`config.mk`:
```
export PLATFORM = asap7
export DESIGN_NAME = elevator_goal_scheduler
export DESIGN_NICKNAME = d
export VERILOG_FILES = /design/src/rtl/elevator_goal_scheduler.sv
export SDC_FILE = /design/constraint.sdc
export NUM_CORES = 1
export LEC_CHECK = 0
export BUFFER_PORTS_ARGS = -buffer_cell BUFx4_ASAP7_75t_R
export CAP_MARGIN = 20
export CORE_UTILIZATION = 50
export CORNER = TC
export CTS_BUF_LIST = BUFx4_ASAP7_75t_R
export DETAILED_ROUTE_END_ITERATION = 7
export PLACE_DENSITY = 0.74
export SYNTH_ARGS = -nofsm -noshare
export SYNTH_HDL_FRONTEND = slang
export SYNTH_SLANG_ARGS = --single-unit
```
`constraint.sdc`:
```
# times in ps, capacitances in fF
create_clock -name clk -period 340 [get_ports clk]
set_input_delay 17 -clock clk [delete_from_list [all_inputs] [get_ports clk]]
set_output_delay 17 -clock clk [all_outputs]
set_load 1 [all_outputs]
```
`src/rtl/elevator_goal_scheduler.sv`:
```
// -----------------------------------------------------------------------------
// elevator_goal_scheduler
//
// Latches hall/car call requests for N_FLOORS floors and runs a LOOK scheduler
// (IDLE / UP / DOWN). It produces a registered goal floor for the motion
// controller. A request is cleared when the car serves it: the car must be
// stopped, aligned, and at a valid floor.
//
// Ports:
//   clk          single clock, rising edge
//   rst_n        synchronous reset, active low; overrides every other input
//   call_req     one bit per floor; a 1 sets the pending bit (level or pulse)
//   floor        current car floor index (>= N_FLOORS is treated as invalid)
//   at_floor     car is aligned with 'floor'
//   move_handler car is moving; goal, goal_valid and state are frozen
//   pending      latched outstanding requests (button LEDs)
//   gf           registered goal floor
//   goal_valid   gf holds a live target
//   dir_up       1 = travelling UP, 0 = DOWN or IDLE
//   served       one-cycle pulse, one cycle after a request is cleared
// -----------------------------------------------------------------------------
module elevator_goal_scheduler #(
    parameter int N_FLOORS = 3,
    parameter int FW       = 2,
    parameter int TIE_LOW  = 1
) (
    input  logic                clk,
    input  logic                rst_n,
    input  logic [N_FLOORS-1:0] call_req,
    input  logic [FW-1:0]       floor,
    input  logic                at_floor,
    input  logic                move_handler,
    output logic [N_FLOORS-1:0] pending,
    output logic [FW-1:0]       gf,
    output logic                goal_valid,
    output logic                dir_up,
    output logic                served
);

    typedef enum logic [1:0] {
        ST_IDLE = 2'd0,
        ST_UP   = 2'd1,
        ST_DOWN = 2'd2
    } state_t;

    localparam logic [FW:0] N_EXT = (FW+1)'(N_FLOORS);

    state_t              state_reg, state_next;
    logic [N_FLOORS-1:0] pending_reg, pending_next;
    logic [FW-1:0]       gf_reg, gf_next;
    logic                gv_reg, gv_next;
    logic                served_reg;

    logic [FW:0]         floor_ext;
    logic                floor_ok;
    logic [N_FLOORS-1:0] req_all;
    logic [N_FLOORS-1:0] at_mask;
    logic [N_FLOORS-1:0] above;
    logic [N_FLOORS-1:0] below;
    logic                serve;
    logic                here_pend;
    logic                any_above, any_below;
    logic [FW-1:0]       lowest_above, highest_below;
    logic [FW:0]         dist_up, dist_dn;

    assign floor_ext = {1'b0, floor};
    assign floor_ok  = (floor_ext < N_EXT);
    assign req_all   = pending_reg | call_req;

    // One-hot decode of the current floor plus above/below masks of the
    // post-update request set. An invalid floor decodes to all zeros.
    for (genvar gi = 0; gi < N_FLOORS; gi++) begin : g_floor_masks
        assign at_mask[gi] = (floor_ext == (FW+1)'(gi));
        assign above[gi]   = pending_next[gi] && ((FW+1)'(gi) > floor_ext);
        assign below[gi]   = pending_next[gi] && ((FW+1)'(gi) < floor_ext);
    end

    // The serve test looks at the request set that includes this cycle's
    // calls. A call at the floor where the car stands stopped is cleared in
    // the same cycle, so its LED never lights, and it still produces a
    // served pulse.
    assign serve        = !move_handler && at_floor && floor_ok && |(req_all & at_mask);
    assign pending_next = req_all & ~(serve ? at_mask : '0);

    assign here_pend = |(pending_next & at_mask);
    assign any_above = |above;
    assign any_below = |below;

    // Nearest request on each side of the car.
    always_comb begin
        lowest_above  = '0;
        highest_below = '0;
        for (int i = N_FLOORS - 1; i >= 0; i--) begin
            if (above[i]) lowest_above = FW'(i);
        end
        for (int i = 0; i < N_FLOORS; i++) begin
            if (below[i]) highest_below = FW'(i);
        end
    end

    assign dist_up = {1'b0, lowest_above} - floor_ext;
    assign dist_dn = floor_ext - {1'b0, highest_below};

    // LOOK scheduler. It runs on the post-update request set, so a new call
    // shows up in gf one cycle after call_req. It is frozen while the car
    // moves or while the floor input is out of range.
    always_comb begin
        state_next = state_reg;
        gf_next    = gf_reg;
        gv_next    = gv_reg;
        if (!move_handler && floor_ok) begin
            unique case (state_reg)
                ST_IDLE: begin
                    if (here_pend) begin
                        gf_next    = floor;
                        gv_next    = 1'b1;
                        state_next = ST_IDLE;
                    end else if (any_above && any_below) begin
                        gv_next = 1'b1;
                        if ((dist_up < dist_dn) || ((dist_up == dist_dn) && (TIE_LOW == 0))) begin
                            gf_next    = lowest_above;
                            state_next = ST_UP;
                        end else begin
                            gf_next    = highest_below;
                            state_next = ST_DOWN;
                        end
                    end else if (any_above) begin
                        gf_next    = lowest_above;
                        gv_next    = 1'b1;
                        state_next = ST_UP;
                    end else if (any_below) begin
                        gf_next    = highest_below;
                        gv_next    = 1'b1;
                        state_next = ST_DOWN;
                    end else begin
                        gv_next    = 1'b0;
                        state_next = ST_IDLE;
                    end
                end
                ST_UP: begin
                    if (any_above) begin
                        gf_next = lowest_above;
                        gv_next = 1'b1;
                    end else if (any_below) begin
                        gf_next    = highest_below;
                        gv_next    = 1'b1;
                        state_next = ST_DOWN;
                    end else begin
                        gv_next    = 1'b0;
                        state_next = ST_IDLE;
                    end
                end
                ST_DOWN: begin
                    if (any_below) begin
                        gf_next = highest_below;
                        gv_next = 1'b1;
                    end else if (any_above) begin
                        gf_next    = lowest_above;
                        gv_next    = 1'b1;
                        state_next = ST_UP;
                    end else begin
                        gv_next    = 1'b0;
                        state_next = ST_IDLE;
                    end
                end
                default: begin
                    gv_next    = 1'b0;
                    state_next = ST_IDLE;
                end
            endcase
        end
    end

    always_ff @(posedge clk) begin
        if (!rst_n) begin
            state_reg   <= ST_IDLE;
            pending_reg <= '0;
            gf_reg      <= '0;
            gv_reg      <= 1'b0;
            served_reg  <= 1'b0;
        end else begin
            state_reg   <= state_next;
            pending_reg <= pending_next;
            gf_reg      <= gf_next;
            gv_reg      <= gv_next;
            served_reg  <= serve;
        end
    end

    assign pending    = pending_reg;
    assign gf         = gf_reg;
    assign goal_valid = gv_reg;
    assign dir_up     = (state_reg == ST_UP);
    assign served     = served_reg;

endmodule
```
==> metrics.yaml, run 1 <==
die-area_um2: 46.1
whs_ps: 4.68
core.rowCount: 17
cts.clk_slew.worst_paths_ps: 15
p_per_area_nw_per_um2: 7830
crit_arrival_ps: 297
overflow: 0
synth_seq_cells: 9
min_period_ps: 260
fillers: 125
cts_buffers: 3
syn_area_um2: 11.5
syn_nets: 109
ir_worst_vdd_mv: 2.82
hp-start: "rst_n"
ant_nets: 0
cts_root_buf: "BUFx4"
grt_max_degree: 12
setup-violations-final: 0
clock_sinks: 9
final_common_cell: "BUFx4"
cp-end-kind: "register"
m2Wirelength_um: 81
synthSimpleGateAreaFrac: 0.222
cts_setup_buffers: 0
dpl_cell_area_um2: 13.6
drive_gt1_frac: 0.509
slew_headroom: 0.760
core_area_um2: 21.8
gp_congestion: 0.503
finClkSkew_ps: 1.29
first_pass_iters: 3
area_growth_pct: 22.6
max_freq_mhz: 3840
fin_nets: 126
maxCapViolations: 0
hold_class: "in -> reg"
dr_wl_m3_um: 106
clk_path_buf_depth: 2
fp.dieH_um: 6.79
synth.area.top_cells: "DFFHQNx1 23%, OA21x2 11%, OA211x2 8.1%"
synth_top_area_cell: "DFFHQNx1"
antenna_cells: 0
remaining_drc_errors: 0
synth_top_area_frac: 0.228
synth_cell_type_count: 28
io_pins: 17
synth_compound_area_frac: 0.423
worstReg2RegStart: "pending[2]"
dp_hpwl_um: 182
mostFrequentLayoutCells: "20 x BUFx4, 15 x INVx1, 12 x OA21x2"
fin_area_um2: 14.1
io_buffer_count: 16
synth_area_per_cell_um2: 0.115
yosys.area_share.xor_xnor: 0.0140
synth_comb_area_leader: "compound AO/OA/AOI/OAI gates"
crit_type: "reg -> reg"
tightestPinTransition_ps: 76.9
utilization: 0.646
grt_setup_unrepaired: "false"
grt_pass1_vias: 920
power_leakage_nw: 11.8
ys_warn_count: 1
dr_wl_m4_um: 22
die_w_um: 6.79
cp-startpoint: "pending[2]"
synthCells: 100
synth_adder_area_share: 0.0114
finalCritPeriodShare: 0.765
top_layer_used: "M5"
grt_usage: 0.0660
start_util: 0.527
grt_pass1_wl_um: 373
seq_area_frac_synth: 0.228
wl_um: 218
htree_levels: 1
worstPathRequired_ps: 377
report.final.slew_viol_count: 0
vias: 942
cts_tree: "done"
wl_per_cell_um: 1.45
status: "finished clean"
finalPower_mw: 0.110
largest_register_ffs: 3
start_kind: "register"
insertion_delay_ps: 47
worst-path-max-fanout: 5
via_per_inst: 6.28
finalHoldViolations: 0
fin_tns_setup_ps: 0
drt_iter0_drc: 15
## report_power, final
group	switching [mW]	internal, mW
Combinational	0.0177	0.0215
Clock	0.0120	0.0210
Sequential	0.00297	0.0350
Total	0.0327	0.0775
## metal layers
metal,track usage,vias to the layer above
M6,0,0
M1,-,388
M2,0.137,492
M7,0,-
M3,0.134,53
M5,0.0263,0
M4,0.0248,9
## cell families after synthesis
family | count (synthesis)
compound gates | 41
simple gates | 28
buf+inv | 20
flops | 9
xor+xnor | 1
fa+ha+maj | 1
## layout make-up
class | count | area (um2) | area share
multi-input combinational | 71 | 7.70 | 0.547
sequential | 9 | 2.62 | 0.186
timing repair buffer | 17 | 1.71 | 0.121
tap | 34 | 0.991 | 0.0704
inverter | 15 | 0.656 | 0.0466
clock buffer | 4 | 0.408 | 0.0290
## metrics by stage
stage,cells,worst slack (ps)
final,150,79.9
after global routing,150,74.1
after CTS,150,80.5
after detailed placement,145,79.6
after global placement,145,80.1
after floorplan,100,88.4
## critical path: stages, from the launching register on
cell and delay, ps:
DFFHQNx1 66, INVx1 20, OA211x2 36, OA33x2 49
OR3x1 36, AOI211x1 15, OA21x2 25
## synth_stat cells
cell,count
AND4x1,1
MAJx2,1
AOI21x1,4
OR2x2,4
OA211x2,8
OA21x2,12
AO32x1,2
AND3x1,3
NOR3x1,1
NAND2x1,4
AO31x2,1
AND2x2,8
OAI22x1,1
INVx1,15
OA33x2,1
NOR2x1,1
BUFx6f,2
OR4x1,1
XNOR2x2,1
AO22x1,1
BUFx2,3
OA31x2,1
AO21x1,5
AO221x2,1
OAI21x1,3
DFFHQNx1,9
AOI211x1,1
OR3x1,5
## worst paths after layout
check / slack (ps) / depth (start not counted) / end
worst max register to register: 80 / 6 / state_reg[0]
worst min-delay path: 5 / 2 / pending[2]
worst min register to register: 86 / 2 / pending[2]
worst max-delay path: 80 / 6 / state_reg[0]
## timing repair
| action | in CTS | in global routing |
|---|---|---|
| gates resized for setup | 0 | 0 |
| hold buffers | 1 | 0 |
| hold endpoints to repair | 1 | 0 |
Note: power is estimated with default switching activity, not from simulation.
==> run 2: changes to the inputs <==
==> constraint.sdc (replaced) <==
# times in ps, capacitances in fF
create_clock -name clk -period 270 [get_ports clk]
set_input_delay 13.5 -clock clk [delete_from_list [all_inputs] [get_ports clk]]
set_output_delay 13.5 -clock clk [all_outputs]
set_load 1 [all_outputs]
==> run 2 against run 1 <==
Effect of this change:
- die area is the same
- critical path depth unchanged
- largest power group unchanged
- non-clock buffer count increased by 5
- the run now ends with negative hold slack unresolved
==> metrics.yaml, run 2 (synthesized netlist as in run 1, its figures left out) <==
report.final.slew_viol_count: 0
largest_register_ffs: 3
min_to: "pending[2]"
p_switching_mw: 0.0424
core.rowCount: 17
crit_arrival_ps: 297
whs_path_depth: 2
maxCapViolations: 0
grt_pass1_vias: 940
multi_input_area_um2: 7.70
gp_congestion: 0.515
fp.dieH_um: 6.79
clock_sinks: 9
pwr-share-comb: 0.374
violations: "negative hold slack"
tightestPinTransition_ps: 69.4
finalHoldViolations: 1
reg2reg_depth: 6
finalCritPeriodShare: 0.956
clk_path_buf_depth: 2
vias: 988
wl_per_cell_um: 1.50
switching_share: 0.298
whs_ps: -0.105
crit_family: "compound AO/OA/AOI/OAI gates"
via_per_inst: 6.37
ir_worst_vdd_mv: 4.20
drt_iter0_drc: 7
cts.clk_slew.worst_paths_ps: 16
dp_hpwl_um: 189
start_kind: "register"
ant_nets: 0
first_pass_iters: 2
insertion_delay_ps: 48
cts_root_buf: "BUFx4"
pwr-share-clk: 0.294
cts_setup_buffers: 0
status: "finished with violations"
power_leakage_nw: 12.4
worstReg2RegStart: "pending[2]"
worst-path-max-fanout: 5
slew_headroom: 0.783
path_buf_inv: 1
grt_pass1_wl_um: 392
r2r_end: "state_reg[0]"
wl_um: 232
path_cells: "INVx1 -> OA211x2 -> OA33x2 -> OR3x1 -> AOI211x1 -> OA21x2"
antenna_cells: 0
remaining_drc_errors: 0
crit_slowest_cell: "DFFHQNx1"
grt_setup_unrepaired: "false"
dpl_cell_area_um2: 14.0
p_seq_frac: 0.332
htree_levels: 1
crit_type: "reg -> reg"
max_freq_mhz: 3880
start_util: 0.527
drive_gt1_frac: 0.529
overflow: 0
cp-end-kind: "register"
grt_usage: 0.0692
fin_tns_setup_ps: 0
hp-start: "rst_n"
fin_nets: 131
cts_buffers: 3
fin_area_um2: 14.5
io_pins: 17
seq_area_um2: 2.62
hold_class: "in -> reg"
fillers: 127
finClkSkew_ps: 2.25
area_growth_pct: 26.4
mostFrequentLayoutCells: "20 x BUFx4, 15 x INVx1, 12 x OA21x2"
p_per_area_nw_per_um2: 9800
finalPower_mw: 0.142
die-area_um2: 46.1
slowest_delay_ps: 66
setup-violations-final: 0
min_period_ps: 258
r2r_slack_ps: 12
cts_tree: "done"
final_common_cell: "BUFx4"
core_area_um2: 21.8
grt_max_degree: 12
die_w_um: 6.79
worstPathRequired_ps: 309
internal_power_mw: 0.0998
cts_repair_resize_count: 0
io_buffer_count: 16
==> run 2: worst max path at each step <==
stage | startpoint | endpoint | cells past startpoint
after floorplan | pending[2] | state_reg[0] | 6
after global placement | pending[2] | state_reg[0] | 6
after detailed placement | pending[2] | state_reg[0] | 6
after CTS | pending[0] | gf[0] | 6
after global routing | pending[0] | gf[0] | 6
final | pending[2] | state_reg[0] | 6
==> run 2: through the flow <==
step	worst slack, ps	cells	utilization
2_1_floorplan	18.4	100	-
3_3_place_gp	14.7	150	0.644
3_5_place_dp	12.5	150	0.644
4_1_cts	13.6	155	0.666
5_1_grt	5.99	155	0.666
6_report	12.0	155	0.666
==> run 2: worst reg2reg max path, stage by stage (launching register included) <==
cell      delay [ps]
DFFHQNx1          66
INVx1             21
OA211x2           36
OA33x2            49
OR3x1             36
AOI211x1          15
OA21x2            25
==> run 2: power groups by stage <==
stage,clock [mW],combinational (mW),sequential (mW)
after floorplan,0,0.0409,0.0471
after global placement,0,0.0526,0.0484
after detailed placement,0,0.0528,0.0484
after CTS,0.0418,0.0533,0.0473
after global routing,0.0435,0.0555,0.0474
final,0.0419,0.0532,0.0472
==> run 2: cell type report <==
| class | count | share of cell area |
|---|---|---|
| clock buffers | 4 | 0.0281 |
| inverters | 15 | 0.0452 |
| flip-flops and latches | 9 | 0.181 |
| repair buffers | 22 | 0.148 |
| well taps | 34 | 0.0683 |
| multi-input cells | 71 | 0.530 |
==> run 2: what timing repair did <==
action	CTS	global route
hold buffers	1	0
endpoints found under the hold margin	1	0
setup endpoints to repair	0	0
==> run 2: layer usage <==
layer,vias to the layer above,global-route usage,routed length (um)
M1,398,-,-
M2,516,0.134,83
M3,66,0.150,116
M4,8,0.0372,26
M5,0,0.0137,5
M6,0,0,0
M7,-,0,0
==> run 3: changes to the inputs <==
--- a/config.mk
+++ b/config.mk
@@ -7,6 +7,7 @@
 export LEC_CHECK = 0
 export BUFFER_PORTS_ARGS = -buffer_cell BUFx4_ASAP7_75t_R
 export CAP_MARGIN = 20
+export CORE_MARGIN = 1.2
 export CORE_UTILIZATION = 50
 export CORNER = TC
 export CTS_BUF_LIST = BUFx4_ASAP7_75t_R
==> run 3 against run 2 <==
Effect of this change:
- the run now ends clean
- fmax fell by 1.3%
- die area is 12% higher
- sequential power barely moved
- total power decreased by 0.46%
- via count shrank 3.7%
- register-to-register slack got worse by 3 ps
- hold slack gained 5.9 ps
- clock skew shrank 0.62 ps
- sequential cell count unchanged
- combinational power about the same
- non-clock buffer count up 1
- critical endpoint unchanged
- largest power group unchanged
==> metrics.yaml, run 3 (synthesized netlist as in run 1, its figures left out) <==
cts_tree: "done"
hold_class: "in -> reg"
worstReg2RegStart: "pending[2]"
worstPathRequired_ps: 306
cts_buffers: 3
cp-startpoint: "pending[2]"
finalHoldViolations: 0
largest_register_ffs: 3
core_area_um2: 21.6
final_common_cell: "BUFx4"
fin_tns_setup_ps: 0
whs_path_depth: 2
cp-end-kind: "register"
wl_um: 240
tightestPinTransition_ps: 68.3
r2r_end: "state_reg[0]"
dp_hpwl_um: 195
mostFrequentLayoutCells: "20 x BUFx4, 15 x INVx1, 12 x OA21x2"
r2r_slack_ps: 9
remaining_drc_errors: 0
fillers: 127
crit_type: "reg -> reg"
cts_root_buf: "BUFx4"
start_kind: "register"
io_pins: 17
wl_per_cell_um: 1.54
report.final.slew_viol_count: 0
grt_setup_unrepaired: "false"
slew_headroom: 0.787
fin_nets: 132
crit_slowest_cell: "DFFHQNx1"
grt_usage: 0.0645
worst-path-max-fanout: 5
grt_pass1_vias: 959
max_freq_mhz: 3830
area_growth_pct: 27.0
clk_path_buf_depth: 2
cts_setup_buffers: 0
power_leakage_nw: 12.5
status: "finished clean"
start_util: 0.533
drive_gt1_frac: 0.533
dpl_cell_area_um2: 14.0
ant_nets: 0
core.rowCount: 17
fin_area_um2: 14.6
drt_iter0_drc: 24
p_per_area_nw_per_um2: 9700
insertion_delay_ps: 47
clock_sinks: 9
cts.clk_slew.worst_paths_ps: 15
grt_max_degree: 12
maxCapViolations: 0
grt_pass1_wl_um: 417
finClkSkew_ps: 1.63
slowest_delay_ps: 67
cts_repair_resize_count: 0
crit_arrival_ps: 298
io_buffer_count: 16
overflow: 0
finalCritPeriodShare: 0.968
gp_congestion: 0.487
crit_family: "compound AO/OA/AOI/OAI gates"
path_cells: "INVx1 -> OA211x2 -> OA33x2 -> OR3x1 -> AOI211x1 -> OA21x2"
multi_input_area_um2: 7.70
htree_levels: 1
seq_area_um2: 2.62
min_to: "pending[0]"
die-area_um2: 51.7
ir_worst_vdd_mv: 3.59
first_pass_iters: 4
antenna_cells: 0
vias: 951
setup-violations-final: 0
die_w_um: 7.19
path_buf_inv: 1
hp-start: "floor[0]"
reg2reg_depth: 6
min_period_ps: 261
fp.dieH_um: 7.19
via_per_inst: 6.10
-- run 3: cell count changes in the layout (fill, tap and decap cells not counted), sizes merged --
cell  delta
BUF      +1
-- run 3: power by group --
part | switching (mW) | internal (mW)
combinational | 0.0238 | 0.0293
sequential | 0.00322 | 0.0441
clock | 0.0148 | 0.0264
total | 0.0418 | 0.0998
-- run 3: final cells by class --
| type | instances | area share |
|---|---|---|
| clock buffer | 4 | 0.0280 |
| inverter | 15 | 0.0450 |
| multi-input combinational | 71 | 0.527 |
| sequential | 9 | 0.180 |
| tap | 34 | 0.0679 |
| timing repair buffer | 23 | 0.152 |
-- run 3: through the flow --
step           utilization  setup WS [ps]  power [mW]  cells  hold slack, ps
6_report             0.677           8.71       0.142    156            5.77
5_1_grt              0.677           2.75       0.147    156            4.88
4_1_cts              0.677           10.9       0.142    156            4.97
3_5_place_dp         0.651           11.2       0.101    150            42.8
3_3_place_gp         0.651           14.1       0.101    150            43.1
2_1_floorplan            -           18.4      0.0881    100            15.6
-- run 3: worst register-to-register path, stage delays in order (launching register included) --
cell and delay, ps:
DFFHQNx1 67, INVx1 21, OA211x2 36, OA33x2 50, OR3x1 36, AOI211x1 16, OA21x2 25
-- run 3: worst max-delay path by stage --
stage / endpoint / slack (ps) / cells past startpoint
2_1_floorplan: state_reg[0] / 18 / 6
3_3_place_gp: state_reg[0] / 14 / 6
3_5_place_dp: state_reg[0] / 11 / 6
4_1_cts: state_reg[0] / 11 / 6
5_1_grt: state_reg[0] / 3 / 6
6_report: state_reg[0] / 9 / 6
-- run 3: repair_timing --
| item | 4_1_cts | 5_1_grt |
|---|---|---|
| hold endpoints to repair | 2 | 0 |
| hold buffers | 2 | 0 |
| setup endpoints to repair | 0 | 0 |
-- run 3: routing by layer --
layer | GRT usage | vias to the layer above | routed length, um | share of wire
M1 | - | 400 | - | -
M2 | 0.125 | 498 | 88 | 0.37
M3 | 0.133 | 45 | 120 | 0.50
M4 | 0.0270 | 8 | 24 | 0.10
M5 | 0.0278 | 0 | 7 | 0.029
M6 | 0 | 0 | 0 | 0
M7 | 0 | - | 0 | 0
